==> src/rtl/dbg_guv_rb.sv <==
// dbg_guv_rb: inline AXI-Stream debug governor with pause/drop/log/inject
// controls, a daisy-chained command bus and a two-flit statistics readback.
module dbg_guv_rb #(
    parameter int DATA_WIDTH = 32,
    parameter int DEST_WIDTH = 16,
    parameter int CNT_SIZE   = 16,
    parameter int ADDR_WIDTH = 10,
    parameter int ADDR       = 0,
    parameter int PIPE_STAGE = 1
) (
    input  logic                             clk,
    input  logic                             rst,
    input  logic [DATA_WIDTH-1:0]            cmd_in_TDATA,
    input  logic                             cmd_in_TVALID,
    output logic [DATA_WIDTH-1:0]            cmd_out_TDATA,
    output logic                             cmd_out_TVALID,
    input  logic [DATA_WIDTH-1:0]            in_TDATA,
    input  logic                             in_TVALID,
    output logic                             in_TREADY,
    input  logic                             in_TLAST,
    input  logic [DEST_WIDTH-1:0]            in_TDEST,
    output logic [DATA_WIDTH-1:0]            out_TDATA,
    output logic                             out_TVALID,
    input  logic                             out_TREADY,
    output logic                             out_TLAST,
    output logic [DEST_WIDTH-1:0]            out_TDEST,
    output logic [DATA_WIDTH+DEST_WIDTH:0]   log_TDATA,
    output logic                             log_TVALID,
    input  logic                             log_TREADY,
    output logic [DATA_WIDTH-1:0]            rsp_TDATA,
    output logic                             rsp_TVALID,
    input  logic                             rsp_TREADY,
    output logic                             rsp_TLAST
);
    localparam logic [ADDR_WIDTH-1:0] MY_ADDR = ADDR_WIDTH'(ADDR);
    localparam logic [CNT_SIZE-1:0]   CNT_ONE = CNT_SIZE'(1);

    typedef enum logic {S_ADDR, S_DATA} cmd_st_e;

    cmd_st_e st_q, st_d;
    logic [3:0] reg_q, reg_d;
    logic       wr_en, commit, rb_req;

    logic [3:0]            cmd_reg;
    logic [ADDR_WIDTH-1:0] cmd_core;
    logic                  cmd_hit;

    // shadow (staged) controls
    logic [CNT_SIZE-1:0]   drop_sh_q, log_sh_q;
    logic [DATA_WIDTH-1:0] inj_data_sh_q;
    logic                  inj_vld_sh_q, inj_last_sh_q;
    logic [DEST_WIDTH-1:0] inj_dest_sh_q;
    logic                  kp_sh_q, kl_sh_q, kd_sh_q;

    // live controls
    logic [CNT_SIZE-1:0]   drop_q, lcnt_q;
    logic [DATA_WIDTH-1:0] inj_data_q;
    logic                  inj_vld_q, inj_last_q;
    logic [DEST_WIDTH-1:0] inj_dest_q;
    logic                  kp_q, kl_q, kd_q;

    logic mid_q;

    // statistics and readback
    logic [CNT_SIZE-1:0] pass_cnt_q, pass_cnt_d, drop_tot_q, drop_tot_d, snap_q;
    logic                rsp_vld_q, rsp_idx_q, ovr_q;

    logic pause, drop_en, log_en, inj_act;
    logic in_fire, pass_fire, drop_fire, log_fire, inj_fire, rsp_done;

    assign cmd_reg  = cmd_in_TDATA[3:0];
    assign cmd_core = cmd_in_TDATA[ADDR_WIDTH+3:4];
    assign cmd_hit  = cmd_in_TVALID && (cmd_core == MY_ADDR);

    // daisy-chain copy of the command bus, optionally registered
    generate
        if (PIPE_STAGE != 0) begin : g_cmd_pipe
            logic [DATA_WIDTH-1:0] cmd_data_q;
            logic                  cmd_vld_q;
            // one-cycle echo of the command bus
            always_ff @(posedge clk) begin
                if (!rst) begin
                    cmd_data_q <= '0;
                    cmd_vld_q  <= 1'b0;
                end else begin
                    cmd_data_q <= cmd_in_TDATA;
                    cmd_vld_q  <= cmd_in_TVALID;
                end
            end
            assign cmd_out_TDATA  = cmd_data_q;
            assign cmd_out_TVALID = cmd_vld_q;
        end else begin : g_cmd_comb
            assign cmd_out_TDATA  = cmd_in_TDATA;
            assign cmd_out_TVALID = cmd_in_TVALID;
        end
    endgenerate

    // command FSM state register
    always_ff @(posedge clk) begin
        if (!rst) begin
            st_q  <= S_ADDR;
            reg_q <= '0;
        end else begin
            st_q  <= st_d;
            reg_q <= reg_d;
        end
    end

    // command FSM next state: register writes take an address flit then a data flit
    always_comb begin
        st_d   = st_q;
        reg_d  = reg_q;
        wr_en  = 1'b0;
        commit = 1'b0;
        rb_req = 1'b0;
        case (st_q)
            S_ADDR: begin
                if (cmd_hit) begin
                    if (cmd_reg <= 4'd8) begin
                        reg_d = cmd_reg;
                        st_d  = S_DATA;
                    end else if (cmd_reg == 4'd15) begin
                        commit = 1'b1;
                    end else if (cmd_reg == 4'd14) begin
                        rb_req = 1'b1;
                    end
                end
            end
            S_DATA: begin
                // data flit is taken regardless of its address bits
                if (cmd_in_TVALID) begin
                    wr_en = 1'b1;
                    st_d  = S_ADDR;
                end
            end
        endcase
    end

    // shadow registers: written by data flits, one-shots cleared on commit
    always_ff @(posedge clk) begin
        if (!rst) begin
            drop_sh_q     <= '0;
            log_sh_q      <= '0;
            inj_data_sh_q <= '0;
            inj_vld_sh_q  <= 1'b0;
            inj_last_sh_q <= 1'b0;
            inj_dest_sh_q <= '0;
            kp_sh_q       <= 1'b0;
            kl_sh_q       <= 1'b0;
            kd_sh_q       <= 1'b0;
        end else begin
            if (wr_en) begin
                case (reg_q)
                    4'd0: drop_sh_q     <= cmd_in_TDATA[CNT_SIZE-1:0];
                    4'd1: log_sh_q      <= cmd_in_TDATA[CNT_SIZE-1:0];
                    4'd2: inj_data_sh_q <= cmd_in_TDATA;
                    4'd3: inj_vld_sh_q  <= cmd_in_TDATA[0];
                    4'd4: inj_last_sh_q <= cmd_in_TDATA[0];
                    4'd5: inj_dest_sh_q <= cmd_in_TDATA[DEST_WIDTH-1:0];
                    4'd6: kp_sh_q       <= cmd_in_TDATA[0];
                    4'd7: kl_sh_q       <= cmd_in_TDATA[0];
                    4'd8: kd_sh_q       <= cmd_in_TDATA[0];
                    default: ;
                endcase
            end
            if (commit) begin
                drop_sh_q    <= '0;
                log_sh_q     <= '0;
                inj_vld_sh_q <= 1'b0;
            end
        end
    end

    // live registers: loaded on commit, otherwise consumed by traffic
    always_ff @(posedge clk) begin
        if (!rst) begin
            drop_q     <= '0;
            lcnt_q     <= '0;
            inj_data_q <= '0;
            inj_vld_q  <= 1'b0;
            inj_last_q <= 1'b0;
            inj_dest_q <= '0;
            kp_q       <= 1'b0;
            kl_q       <= 1'b0;
            kd_q       <= 1'b0;
        end else if (commit) begin
            drop_q     <= drop_sh_q;
            lcnt_q     <= log_sh_q;
            inj_data_q <= inj_data_sh_q;
            inj_vld_q  <= inj_vld_sh_q;
            inj_last_q <= inj_last_sh_q;
            inj_dest_q <= inj_dest_sh_q;
            kp_q       <= kp_sh_q;
            kl_q       <= kl_sh_q;
            kd_q       <= kd_sh_q;
        end else begin
            if (drop_fire && drop_q != '0) drop_q <= drop_q - CNT_ONE;
            if (log_fire && lcnt_q != '0)  lcnt_q <= lcnt_q - CNT_ONE;
            if (inj_fire)                  inj_vld_q <= 1'b0;
        end
    end

    assign pause   = kp_q && drop_q == '0 && lcnt_q == '0;
    assign drop_en = kd_q || drop_q != '0;
    assign log_en  = kl_q || lcnt_q != '0;
    assign inj_act = inj_vld_q && !mid_q;

    assign log_TDATA = {in_TLAST, in_TDEST, in_TDATA};

    // datapath steering: inject > pause > drop > pass
    always_comb begin
        out_TDATA  = in_TDATA;
        out_TLAST  = in_TLAST;
        out_TDEST  = in_TDEST;
        out_TVALID = 1'b0;
        in_TREADY  = 1'b0;
        log_TVALID = 1'b0;
        if (inj_act) begin
            out_TDATA  = inj_data_q;
            out_TLAST  = inj_last_q;
            out_TDEST  = inj_dest_q;
            out_TVALID = 1'b1;
        end else if (pause) begin
            // hold everything
        end else if (drop_en) begin
            in_TREADY  = log_en ? log_TREADY : 1'b1;
            log_TVALID = log_en && in_TVALID;
        end else begin
            // each side only sees valid when the other can also take the flit,
            // so no flit is ever duplicated on out or log
            out_TVALID = in_TVALID && (log_TREADY || !log_en);
            in_TREADY  = out_TREADY && (log_TREADY || !log_en);
            log_TVALID = log_en && in_TVALID && out_TREADY;
        end
    end

    assign in_fire   = in_TVALID && in_TREADY;
    assign drop_fire = in_fire && drop_en;
    assign pass_fire = in_fire && !drop_en;
    assign log_fire  = log_TVALID && log_TREADY;
    assign inj_fire  = inj_act && out_TREADY;
    assign rsp_done  = rsp_vld_q && rsp_idx_q && rsp_TREADY;

    // mid-packet flag keeps injections on packet boundaries
    always_ff @(posedge clk) begin
        if (!rst)         mid_q <= 1'b0;
        else if (in_fire) mid_q <= !in_TLAST;
    end

    // saturating statistics, restarted when the second readback flit is taken
    always_comb begin
        pass_cnt_d = pass_cnt_q;
        drop_tot_d = drop_tot_q;
        if (rsp_done) begin
            pass_cnt_d = {{(CNT_SIZE-1){1'b0}}, pass_fire};
            drop_tot_d = {{(CNT_SIZE-1){1'b0}}, drop_fire};
        end else begin
            if (pass_fire && pass_cnt_q != '1) pass_cnt_d = pass_cnt_q + CNT_ONE;
            if (drop_fire && drop_tot_q != '1) drop_tot_d = drop_tot_q + CNT_ONE;
        end
    end

    // statistics registers
    always_ff @(posedge clk) begin
        if (!rst) begin
            pass_cnt_q <= '0;
            drop_tot_q <= '0;
        end else begin
            pass_cnt_q <= pass_cnt_d;
            drop_tot_q <= drop_tot_d;
        end
    end

    // readback sequencer: flit 0 holds a pass snapshot, flit 1 reads drops live
    always_ff @(posedge clk) begin
        if (!rst) begin
            rsp_vld_q <= 1'b0;
            rsp_idx_q <= 1'b0;
            snap_q    <= '0;
            ovr_q     <= 1'b0;
        end else begin
            if (rb_req && !rsp_vld_q) begin
                rsp_vld_q <= 1'b1;
                rsp_idx_q <= 1'b0;
                snap_q    <= pass_cnt_d;
            end else if (rsp_vld_q && rsp_TREADY) begin
                if (rsp_idx_q) rsp_vld_q <= 1'b0;
                else           rsp_idx_q <= 1'b1;
            end
            // an overlapping request is dropped but remembered
            if (rb_req && rsp_vld_q) ovr_q <= 1'b1;
            else if (rsp_done)       ovr_q <= 1'b0;
        end
    end

    // response word formatting
    always_comb begin
        rsp_TDATA = '0;
        if (rsp_idx_q) begin
            rsp_TDATA[CNT_SIZE-1:0]   = drop_tot_q;
            rsp_TDATA[DATA_WIDTH-1]   = ovr_q;
        end else begin
            rsp_TDATA[CNT_SIZE-1:0]   = snap_q;
        end
    end

    assign rsp_TVALID = rsp_vld_q;
    assign rsp_TLAST  = rsp_idx_q;

endmodule
==> config.mk <==
export PLATFORM = ihp-sg13g2
export DESIGN_NAME = dbg_guv_rb
export DESIGN_NICKNAME = d
export VERILOG_FILES = /design/src/rtl/dbg_guv_rb.sv
export SDC_FILE = /design/constraint.sdc
export NUM_CORES = 1
export LEC_CHECK = 0
export BUFFER_PORTS_ARGS = -buffer_cell sg13g2_buf_2
export CAP_MARGIN = 30
export CORE_ASPECT_RATIO = 1.4
export CORE_MARGIN = 30
export CORE_UTILIZATION = 45
export CTS_CLUSTER_SIZE = 5
export DETAILED_ROUTE_END_ITERATION = 6
export GPL_TIMING_DRIVEN = 0
export HOLD_SLACK_MARGIN = 0.08
export PLACE_DENSITY = 0.7
export SLEW_MARGIN = 20
export SYNTH_ARGS = -nofsm -noshare
export SYNTH_HDL_FRONTEND = slang
export SYNTH_SLANG_ARGS = --single-unit
==> constraint.sdc <==
create_clock -name clk -period 2 [get_ports clk]
set_input_delay 0.4 -clock clk [delete_from_list [all_inputs] [get_ports clk]]
set_output_delay 0.4 -clock clk [all_outputs]
set_load 0.1 [all_outputs]
-- Yosys cells after proc, flatten, opt, wreduce, memory -nomap -nowiden
Cells that the tools add are included.
- register bits after elaboration: 260
- bits of input ports: 88
- logic and storage cells: 151
- $add $sub $neg: 4
- order comparisons: 1
- eq/ne operators: 12
- mux-type cells: 45
- bitwise operators: 2
- reduce and logical (&&, ||, !) cells: 57
- operators with widths (operator ; number):
    16-bit two-way mux ; 8
    1-bit two-way mux ; 35
    16-bit by 1-bit adder with 16-bit output (second input constant) ; 2
    16-bit zero test ; 2
    32-bit two-way mux ; 1
    16-bit != test (second input constant) ; 2
    16-bit nonzero test ; 2
    16-bit by 1-bit subtractor with 16-bit output (second input constant) ; 2
    1-bit logical AND ; 22
    2-bit AND reduction ; 10
    4-bit by 3-bit equality test with 1-bit output (second input constant) ; 4
    2-bit nonzero test ; 7
    4-bit equality test (second input constant) ; 3
    10-bit zero test ; 1
    4-bit by 2-bit equality test with 1-bit output (second input constant) ; 2
    2-bit OR reduction ; 3
    1-bit zero test ; 5
    4-bit by 1-bit equality test with 1-bit output (second input constant) ; 1
    4-bit less-or-equal comparator (second input constant) ; 1
    4-bit zero test ; 1
    1-bit logical OR ; 3
    3-bit AND reduction ; 1
    1-bit inverter ; 2
    1-bit one-hot mux with 2 select lines ; 1

-- Depth between registers and ports, before layout
Gate-level depths: netlist (run 1).
- word-level depth: 13
- depth in mapped cells: 10
- gate-level depth less buffers: 6

-- Least setup slack after synthesis (run 1)
Ideal clock, no wire load.
- path type: register -> output
- from: register drop_q[10]
- to: output port out_TVALID
- arrival time: 1.425 ns
- setup slack: 0.175 ns
- stages on the path, launching flop included: 10
- buffers on the path: 3
- cells stage by stage: dfrbpq_1 > or4_1 > buf_4 > or3_1 > buf_1 > nor2_2 > buf_2 > nand2b_1 > nor3_1 > a21o_1
- cells in the longest elaborated chain, start to end: 5
- elaborated cells between the ends (all ways): 8
- those cells by class: 3 x mux; 5 x reduce/logical
- ends and longest elaborated chain (item ; line ; RTL):
    start, declared ; 56 ; logic [CNT_SIZE-1:0] drop_q, lcnt_q;
    start signal, assigned ; 187 ; drop_q <= drop_sh_q;
    start signal, assigned ; 197 ; if (drop_fire && drop_q != '0) drop_q <= drop_q - CNT_ONE;
    16-bit nonzero test or 16-bit zero test (tied branches) ; 204, 203 ;
    1-bit logical OR or 1-bit logical AND (tied branches) ; 204, 203 ;
    1-bit two-way mux or 1-bit logical AND (tied branches) ; 225, 203 ;
    1-bit two-way mux (*) ; 223 ; end else if (pause) begin
    1-bit two-way mux (*) ; 218 ; if (inj_act) begin
    end, declared ; 23 ; output logic out_TVALID,
Mark *: on every way between the ends. The rest lies on a longest branch, timed or not.

-- Worst setup path in the final report (run 1)
Same ends and word-level chain as after synthesis.

==> out/summary.txt, run 1 <==
status -> completed
post-synth top area share -> 0.523
worst r2r dst -> drop_tot_q[12]
Metal4 Use GR -> 0.00792
drt first pass iters -> 5
Final nets -> 2231
P_leak -> 1.54 uW
largest cells by area after synthesis -> dfrbpq_1 (52%), nand2_1 (7.7%), a21oi_1 (7.7%)
Metal2 usage -> 0.242
area leader, netlist -> dfrbpq_1
relative slew slack -> 0.815
chip height -> 335 um
Ports -> 256
worst skew pair latency -> 340 ps
cell depth of the worst flop-to-flop path -> 14
final worst-path cycle share -> 0.998
setup_tns -> 0 ps
clock skew -> 10.6 ps
power per cell area -> 524 mW/mm^2
initial drt markers -> 727
Reg clk slew, reported paths -> 20 ps
full die area -> 0.0861 mm^2
CP Capture Type -> primary output
synth unique cells -> 38
CTS sink cnt -> 260
post-synthesis average cell area -> 16.5 um^2
DPL Wire Length -> 50500 um
HP Class -> in -> reg
WHS -> 226 ps
Metal3 Resource Use GR -> 0.137
RR Startpoint -> drop_q[10]
vias in the first global route -> 12130
max-cap violations -> 0
first-pass GRT wire length -> 91100 um
hold path depth -> 2
final antenna-violating net count -> 0
CP max FO -> 4
initial antenna violation count -> 0
Yosys warnings -> 1
routability cong. -> 0.577
fraction of layout cells with a size suffix above 1 -> 0.184
CTS Buffer Depth -> 3
FMAX -> 501 MHz
DRT Wirelength -> 62800 um
clk root buf -> buf_8
max-fanout violation count -> 0
gr busiest metal -> Metal2
port bufs -> 225
sequential share of the synthesized area -> 0.523
vias -> 12013
CTS tree -> built
final setup vio count -> 0
count leader, synth -> dfrbpq_1
endpoints failing hold -> 0
Peak VDD IR -> 0.0143 V
remaining global-route overflow -> 0
Syn Std Cell Area -> 0.0244 mm^2
# Taps -> 0
Rows -> 72
pin count of the biggest net entering global routing -> 11
synth cell count leaders -> dfrbpq_1 (260), nand2_1 (259), a21oi_1 (207)
DR vias/cell -> 5.60
flops & latches, synth -> 260
Final Critical Period -> 2000 ps
reg2reg setup slack -> 110 ps
RSZ-0062 raised after global routing -> yes
Horiz. Die Dim -> 257 um
startpoint types -> register
initial core utilization -> 0.456
Worst-Margin Slew -> 465 ps
GR Util All Layers -> 0.0938
Post-Syn Instances -> 1481
CTS Buf Count -> 61
Worst EP required -> 1600 ps
wire length per cell -> 29.3 um
Crit Path Class -> reg -> out
core area -> 0.0534 mm^2
WP data arrival -> 1600 ps
H-tree levels -> 3
Synth Flop Type -> dfrbpq_1
Slew Viols, Final -> 0
Remaining DRCs -> 0
Ant. Diodes -> 0
synthesis-to-layout area growth -> 32.3%
CP endpoint -> out_TVALID
crit path launch -> drop_q[10]
## worst min path at each step
stage,from,endpoint,slack (ps)
4_1_cts,cmd_in_TDATA[29],cmd_out_TDATA[29],200
6_report,cmd_in_TDATA[18],cmd_out_TDATA[18],230
3_3_place_gp,drop_sh_q[15],drop_q[15],280
3_5_place_dp,inj_data_q[11],inj_data_q[11],280
5_1_grt,cmd_in_TDATA[30],cmd_out_TDATA[30],190
2_1_floorplan,drop_sh_q[7],drop_q[7],270
## final cells by class
type,instances,area (um^2)
inverters,31,169
fillers,2745,21200
tie cells,275,2000
plain buffers,188,1640
multi-input cells,996,9840
clock buffers,65,2750
flip-flops and latches,260,12800
repair buffers,330,3100
## worst max-delay path: stages (launching register included)
cell and delay [ps]:
dfrbpq_2 190, or4_1 200, buf_4 90, or3_1 180
nor2_2 100, buf_8 100, nand2b_1 70, nor3_2 70
a21o_2 160, buf_16 100
## cell families after synthesis
logic type	count (synthesis)	synth area share
XOR/XNOR	27	0.0161
other	2	0.000595
multiplexers	71	0.0529
AO/OA/AOI/OAI	300	0.116
AND/OR/NAND/NOR	598	0.218
flip-flops	260	0.523
buffers and inverters	223	0.0740
## per-layer routing
metal	wire, um	share of wire
Metal2	33800	0.54
Metal3	25800	0.41
Metal4	3140	0.050
Metal5	10	0.00016
## cell usage in the layout (no fill, tap or decap), drive strengths merged
cell type  netlist  routed
buf            192     583
tiehi            1     260
nand2          260     260
dfrbpq         260     260
a21oi          208     208
mux2            71      71
o21ai           68      68
nand2b          61      61
and2            55      55
nand3           44      44
nor3            40      40
nor2            38      38
nor4            34      34
inv             31      31
xnor2           23      23
and4            17      17
a21o            16      16
tielo            1      15
nand4           14      14
and3             9       9
or3              7       7
or2              6       6
nor2b            6       6
a221oi           5       5
nand3b           4       4
xor2             4       4
or4              3       3
a22oi            3       3
## metrics by stage
stage | std cells | instance area, um^2 | setup slack, ps | power (uW) | utilization
global placement | 1979 | 28400 | -68.9 | 10100 | 0.532
global route | 2145 | 32200 | -101 | 17300 | 0.604
CTS | 2137 | 32100 | -17.0 | 16700 | 0.600
detailed placement | 2059 | 29000 | -352 | 10200 | 0.542
floorplan | 1754 | 26400 | 175 | 9530 | -
finish | 2145 | 32200 | 4.32 | 16900 | 0.604
## power by group
part	switching (uW)	internal [uW]
Clock	1820	4360
Sequential	113	7330
Combinational	1990	1290
Total	3930	13000
## what timing repair did
action,CTS,global route
resized for setup,48,23
setup buffers,17,9
endpoints found under the setup margin,37,102
hold buffers,0,0
pin swaps,12,8
## state kept, by name, indices dropped and copies added, names as in the netlist, 4 cells and up
name / cells
cmd_out_TDATA: 32
inj_data_q: 32
inj_data_sh_q: 32
drop_q: 16
drop_sh_q: 16
drop_tot_q: 16
inj_dest_q: 16
inj_dest_sh_q: 16
lcnt_q: 16
log_sh_q: 16
pass_cnt_q: 16
snap_q: 16
reg_q: 4
Power figures use the tool's default switching activity.
==> inputs of run 2 (changes only) <==
--- a/config.mk
+++ b/config.mk
@@ -9,12 +9,12 @@
 export CAP_MARGIN = 30
 export CORE_ASPECT_RATIO = 1.4
 export CORE_MARGIN = 30
-export CORE_UTILIZATION = 45
+export CORE_UTILIZATION = 37
 export CTS_CLUSTER_SIZE = 5
 export DETAILED_ROUTE_END_ITERATION = 6
 export GPL_TIMING_DRIVEN = 0
 export HOLD_SLACK_MARGIN = 0.08
-export PLACE_DENSITY = 0.7
+export PLACE_DENSITY = 0.6
 export SLEW_MARGIN = 20
 export SYNTH_ARGS = -nofsm -noshare
 export SYNTH_HDL_FRONTEND = slang
==> out/summary.txt, run 2 (synthesis results as in run 1) <==
status -> completed
CTS sink cnt -> 260 (unchanged)
remaining global-route overflow -> 0 (unchanged)
first-pass GRT wire length -> 93500 um (+2.6%)
Final Critical Period -> 1970 ps (-29.8 ps)
CTS tree -> built
Crit path max-delay family -> simple AND/OR/NAND/NOR gates
CP Cell Sequence -> buf_1 > nor4_2 > nor2b_2 > and3_1 > buf_4 > nor3_2 > a21o_1 > buf_8
chip height -> 364 um (+8.4%)
routability cong. -> 0.585 (+1.4%)
Rows -> 80 (+11%)
post-placement setup slack -> -455 ps (-103 ps)
final antenna-violating net count -> 0 (unchanged)
Metal2 WL -> 34600 um (+2.3%)
CTS Buffer Depth -> 3 (unchanged)
CP max FO -> 8 (+4)
CP Capture Type -> primary output
Peak VDD IR -> 0.0178 V (+25%)
DR top layer -> Metal5
max-fanout violation count -> 0 (unchanged)
RR Startpoint -> lcnt_q[11]
cell depth of the worst flop-to-flop path -> 13 (-1)
clock skew -> 8.04 ps (-2.52 ps)
worst r2r dst -> snap_q[12]
Ports -> 256 (unchanged)
full die area -> 0.101 mm^2 (+17%)
Hold EP -> cmd_out_TDATA[21]
endpoints failing hold -> 0 (unchanged)
worst skew pair latency -> 280 ps (-60 ps)
P_leak -> 2.25 uW (+46%)
initial antenna violation count -> 0 (unchanged)
clk root buf -> buf_16
power per cell area -> 534 mW/mm^2 (+1.9%)
Remaining DRCs -> 0 (unchanged)
pin count of the biggest net entering global routing -> 9 (-2)
Reg clk slew, reported paths -> 20 ps (about the same)
vias -> 12025 (+0.10%)
Crit Path Class -> reg -> out
max-cap violations -> 0 (unchanged)
RSZ-0062 raised after global routing -> yes
Non-Filler Instances -> 2144 (-0.047%)
Buf/Inv on CP -> 3 (unchanged)
GR Util All Layers -> 0.0833 (-0.0105)
hold path depth -> 2 (unchanged)
DP Area -> 0.0290 mm^2 (about the same)
Total Power -> 17300 uW (+2.4%)
Horiz. Die Dim -> 277 um (+7.9%)
final worst-path cycle share -> 0.983 (-0.0149)
port bufs -> 225 (unchanged)
critical path's largest stage delay -> 220 ps (+20 ps)
wire length per cell -> 30.2 um (+3.4%)
vias in the first global route -> 12146 (+0.13%)
WP data arrival -> 1570 ps (-30 ps)
Slew Viols, Final -> 0 (unchanged)
final setup vio count -> 0 (unchanged)
DPL Wire Length -> 52300 um (+3.5%)
DRT Wirelength -> 64800 um (+3.3%)
Worst EP required -> 1600 ps (about the same)
final instance area -> 0.0324 mm^2 (+0.48%)
WL Metal3 -> 28400 um (+10%)
CTS Buf Count -> 61 (unchanged)
Ant. Diodes -> 0 (unchanged)
core area -> 0.0655 mm^2 (+23%)
most frequent cells in the layout -> tiehi (260), nand2_1 (259), buf_2 (257)
FMAX -> 509 MHz (+1.5%)
Final nets -> 2230 (-0.045%)
Core Util, Final -> 0.495 (-0.109)
reg2reg setup slack -> 130 ps (+20 ps)
startpoint types -> register
H-tree levels -> 3 (unchanged)
Worst-Margin Slew -> 342 ps (-123 ps)
relative slew slack -> 0.864 (+0.0489)
PnR worst setup slack -> 34.2 ps (+29.8 ps)
Placed Cells -> 2060 (+0.049%)
CP max-delay cell -> nor4_2
register area -> 0.0127 mm^2 (about the same)
hold_sp -> cmd_in_TDATA[21]
# Taps -> 0 (unchanged)
synthesis-to-layout area growth -> 32.9%
initial core utilization -> 0.372 (-0.0839)
# fillers -> 3830 (+40%)
Multi-input gate area -> 0.00984 mm^2 (about the same)
drt first pass iters -> 5 (unchanged)
Metal4 wire len -> 1870 um (-41%)
DR vias/cell -> 5.61 (+0.15%)
HP Class -> in -> reg
leading cell type in the layout, fill and taps excluded -> tiehi
fraction of layout cells with a size suffix above 1 -> 0.182 (-0.00131)
initial drt markers -> 617 (-15%)
run 2: final cells by class:
type,count,area share
Buffer,189,0.0508
Clock buffer,65,0.0910
Inverter,31,0.00521
Multi-Input combinational cell,996,0.304
Sequential cell,260,0.394
Tie cell,275,0.0616
Timing Repair Buffer,328,0.0943
run 2: how the worst max path moves through the flow:
stage,cells past startpoint,to,start
2_1_floorplan,9,out_TVALID,drop_q[10]
6_report,8,out_TVALID,lcnt_q[0]
4_1_cts,10,out_TVALID,lcnt_q[0]
5_1_grt,9,out_TVALID,drop_q[10]
3_3_place_gp,8,inj_data_q[20],cmd_in_TDATA[13]
3_5_place_dp,10,inj_data_q[16],cmd_in_TDATA[13]
run 2: per-layer routing:
layer,GRT usage,up-vias
Metal1,-,6230
Metal2,0.212,5509
Metal3,0.129,282
Metal4,0.000596,4
Metal5,0,-
run 2: repair_timing:
| item | in CTS | in global routing |
|---|---|---|
| cloned | 0 | 0 |
| hold endpoints to repair | 0 | 0 |
| setup buffers | 18 | 5 |
| setup endpoints to repair | 58 | 75 |
| pin swaps | 10 | 10 |
| gates resized for setup | 53 | 16 |
| hold buffers | 0 | 0 |
run 2: per-stage QoR:
| step | hold slack, ps | TNS (ps) |
|---|---|---|
| 2_1_floorplan | 266 | 0 |
| 3_3_place_gp | 280 | -914 |
| 3_5_place_dp | 286 | -24270 |
| 4_1_cts | 232 | -116 |
| 5_1_grt | 226 | -159 |
| 6_report | 281 | 0 |
run 2: report_power, final:
group          internal (uW)  switching, uW
Combinational           1240           2000
Sequential              7330            105
Clock                   4710           1930
==> inputs of run 3 (changes only) <==
--- a/config.mk
+++ b/config.mk
@@ -7,6 +7,8 @@
 export LEC_CHECK = 0
 export BUFFER_PORTS_ARGS = -buffer_cell sg13g2_buf_2
 export CAP_MARGIN = 30
+export CELL_PAD_IN_SITES_DETAIL_PLACEMENT = 0
+export CELL_PAD_IN_SITES_GLOBAL_PLACEMENT = 1
 export CORE_ASPECT_RATIO = 1.4
 export CORE_MARGIN = 30
 export CORE_UTILIZATION = 37
@@ -14,7 +16,7 @@
 export DETAILED_ROUTE_END_ITERATION = 6
 export GPL_TIMING_DRIVEN = 0
 export HOLD_SLACK_MARGIN = 0.08
-export PLACE_DENSITY = 0.6
+export PLACE_DENSITY = 0.65
 export SLEW_MARGIN = 20
 export SYNTH_ARGS = -nofsm -noshare
 export SYNTH_HDL_FRONTEND = slang
==> out/summary.txt, run 3 (synthesis results as in run 1) <==
vias in the first global route -> 12188 (+0.35%)
final worst-path cycle share -> 0.970 (-0.0132)
chip height -> 364 um (unchanged)
WP data arrival -> 1540 ps (-30 ps)
Reg clk slew, reported paths -> 20 ps (about the same)
fraction of layout cells with a size suffix above 1 -> 0.182 (about the same)
setup_tns -> 0 ps (unchanged)
wire length per cell -> 31.1 um (+2.7%)
initial antenna violation count -> 1 (+1)
Final Critical Period -> 1940 ps (-26.4 ps)
DRT Wirelength -> 66700 um (+2.9%)
worst skew pair latency -> 280 ps (about the same)
CP max FO -> 8 (unchanged)
pin count of the biggest net entering global routing -> 9 (unchanged)
H-tree levels -> 3 (unchanged)
Worst-Margin Slew -> 410 ps (+67.8 ps)
synthesis-to-layout area growth -> 32.9% (about the same)
most used cell, CP -> and3_1
drt first pass iters -> 4 (-1)
hold buffers post-CTS -> 0 (unchanged)
final antenna-violating net count -> 0 (unchanged)
Ports -> 256 (unchanged)
Slew Viols, Final -> 0 (unchanged)
# fillers -> 3863 (+0.86%)
power per cell area -> 534 mW/mm^2 (-0.14%)
CTS Buffer Depth -> 3 (unchanged)
HP Class -> in -> reg
relative slew slack -> 0.837 (-0.0270)
CP Capture Type -> primary output
Ant. Diodes -> 0 (unchanged)
Peak VDD IR -> 0.00915 V (-49%)
remaining global-route overflow -> 0 (unchanged)
core area -> 0.0655 mm^2 (unchanged)
critical path's largest stage delay -> 200 ps (-20 ps)
final instance area -> 0.0324 mm^2 (about the same)
GR Util All Layers -> 0.0867 (+0.00345)
Horiz. Die Dim -> 277 um (unchanged)
first-pass GRT wire length -> 95500 um (+2.2%)
CTS Buf Count -> 61 (unchanged)
Final nets -> 2235 (+0.22%)
endpoints failing hold -> 0 (unchanged)
leading cell type in the layout, fill and taps excluded -> tiehi
RSZ-0062 raised after global routing -> yes
CTS sink cnt -> 260 (unchanged)
port bufs -> 225 (unchanged)
CP Cell Sequence -> nor4_2 > and3_1 > buf_2 > and3_1 > buf_4 > nor3_2 > a21o_1 > buf_8
full die area -> 0.101 mm^2 (unchanged)
initial core utilization -> 0.372 (unchanged)
CTS tree -> built
initial drt markers -> 518 (-16%)
Rows -> 80 (unchanged)
P_leak -> 2.24 uW (-0.17%)
most frequent cells in the layout -> tiehi (260), buf_2 (259), nand2_1 (259)
CP max-delay cell -> nor4_2
clock skew -> 5.49 ps (-2.56 ps)
FMAX -> 516 MHz (+1.4%)
DR vias/cell -> 5.43 (-3.1%)
clk root buf -> buf_16
DP Area -> 0.0290 mm^2 (unchanged)
max-fanout violation count -> 0 (unchanged)
status -> completed
DPL Wire Length -> 54000 um (+3.3%)
Remaining DRCs -> 0 (unchanged)
# Taps -> 0 (unchanged)
routability cong. -> 0.579 (-1.1%)
Core Util, Final -> 0.495 (about the same)
vias -> 11674 (-2.9%)
Worst EP required -> 1600 ps (about the same)
startpoint types -> register
Crit Path Class -> reg -> out
max-cap violations -> 0 (unchanged)
final setup vio count -> 0 (unchanged)
==> run 3: changes by cell type in the layout (fill, tap and decap cells not counted), sizes merged <==
cell,before,now
buf,582,587
==> run 3: layer usage <==
metal   wire (um)  vias up  global-route usage
Metal4       1890        0             0.00336
Metal5          0        -                   0
Metal1          -     6234                   -
Metal3      28200      167               0.132
Metal2      36700     5273               0.221
==> run 3: layout make-up <==
cell class,instances,area (um^2),area share
flip-flops and latches,260,12700,0.394
inverters,31,171,0.00527
repair buffers,333,3020,0.0931
clock buffers,65,2950,0.0910
tie cells,275,2000,0.0616
multi-input cells,996,9830,0.304
plain buffers,189,1680,0.0518
==> run 3: worst max-delay path, delay by kind of cell, from the launching register on <==
family,cells,cell delay [ps]
AND/OR/NAND/NOR,4,580
flip-flops,1,190
buffers and inverters,3,360
AO/OA/AOI/OAI,1,140
==> run 3: repair_timing <==
action / 4_1_cts / 5_1_grt
cloned: 0 / 0
setup buffers: 19 / 9
pin swaps: 12 / 12
gates resized for setup: 47 / 16
setup endpoints to repair: 68 / 52
==> run 3: worst paths after layout <==
check | start | end | slack (ps) | depth (start not counted)
min | cmd_in_TDATA[25] | cmd_out_TDATA[25] | 270 | 2
min reg2reg | inj_last_q | inj_last_q | 290 | 2
max reg2reg | lcnt_q[12] | pass_cnt_q[8] | 150 | 14
max | lcnt_q[12] | out_TVALID | 60 | 8
==> run 3: power by group <==
group,switching [uW],internal [uW]
Combinational,2020,1170
Sequential,113,7330
Clock,1940,4710
==> run 3: per-stage QoR <==
stage	cells	hold slack, ps	total power [uW]	worst slack [ps]
floorplan	1754	266	9530	175
global placement	1979	279	10200	-230
detailed placement	2060	288	10300	-526
CTS	2143	215	17600	-93.0
global route	2149	206	17800	-77.7
finish	2149	272	17300	60.6
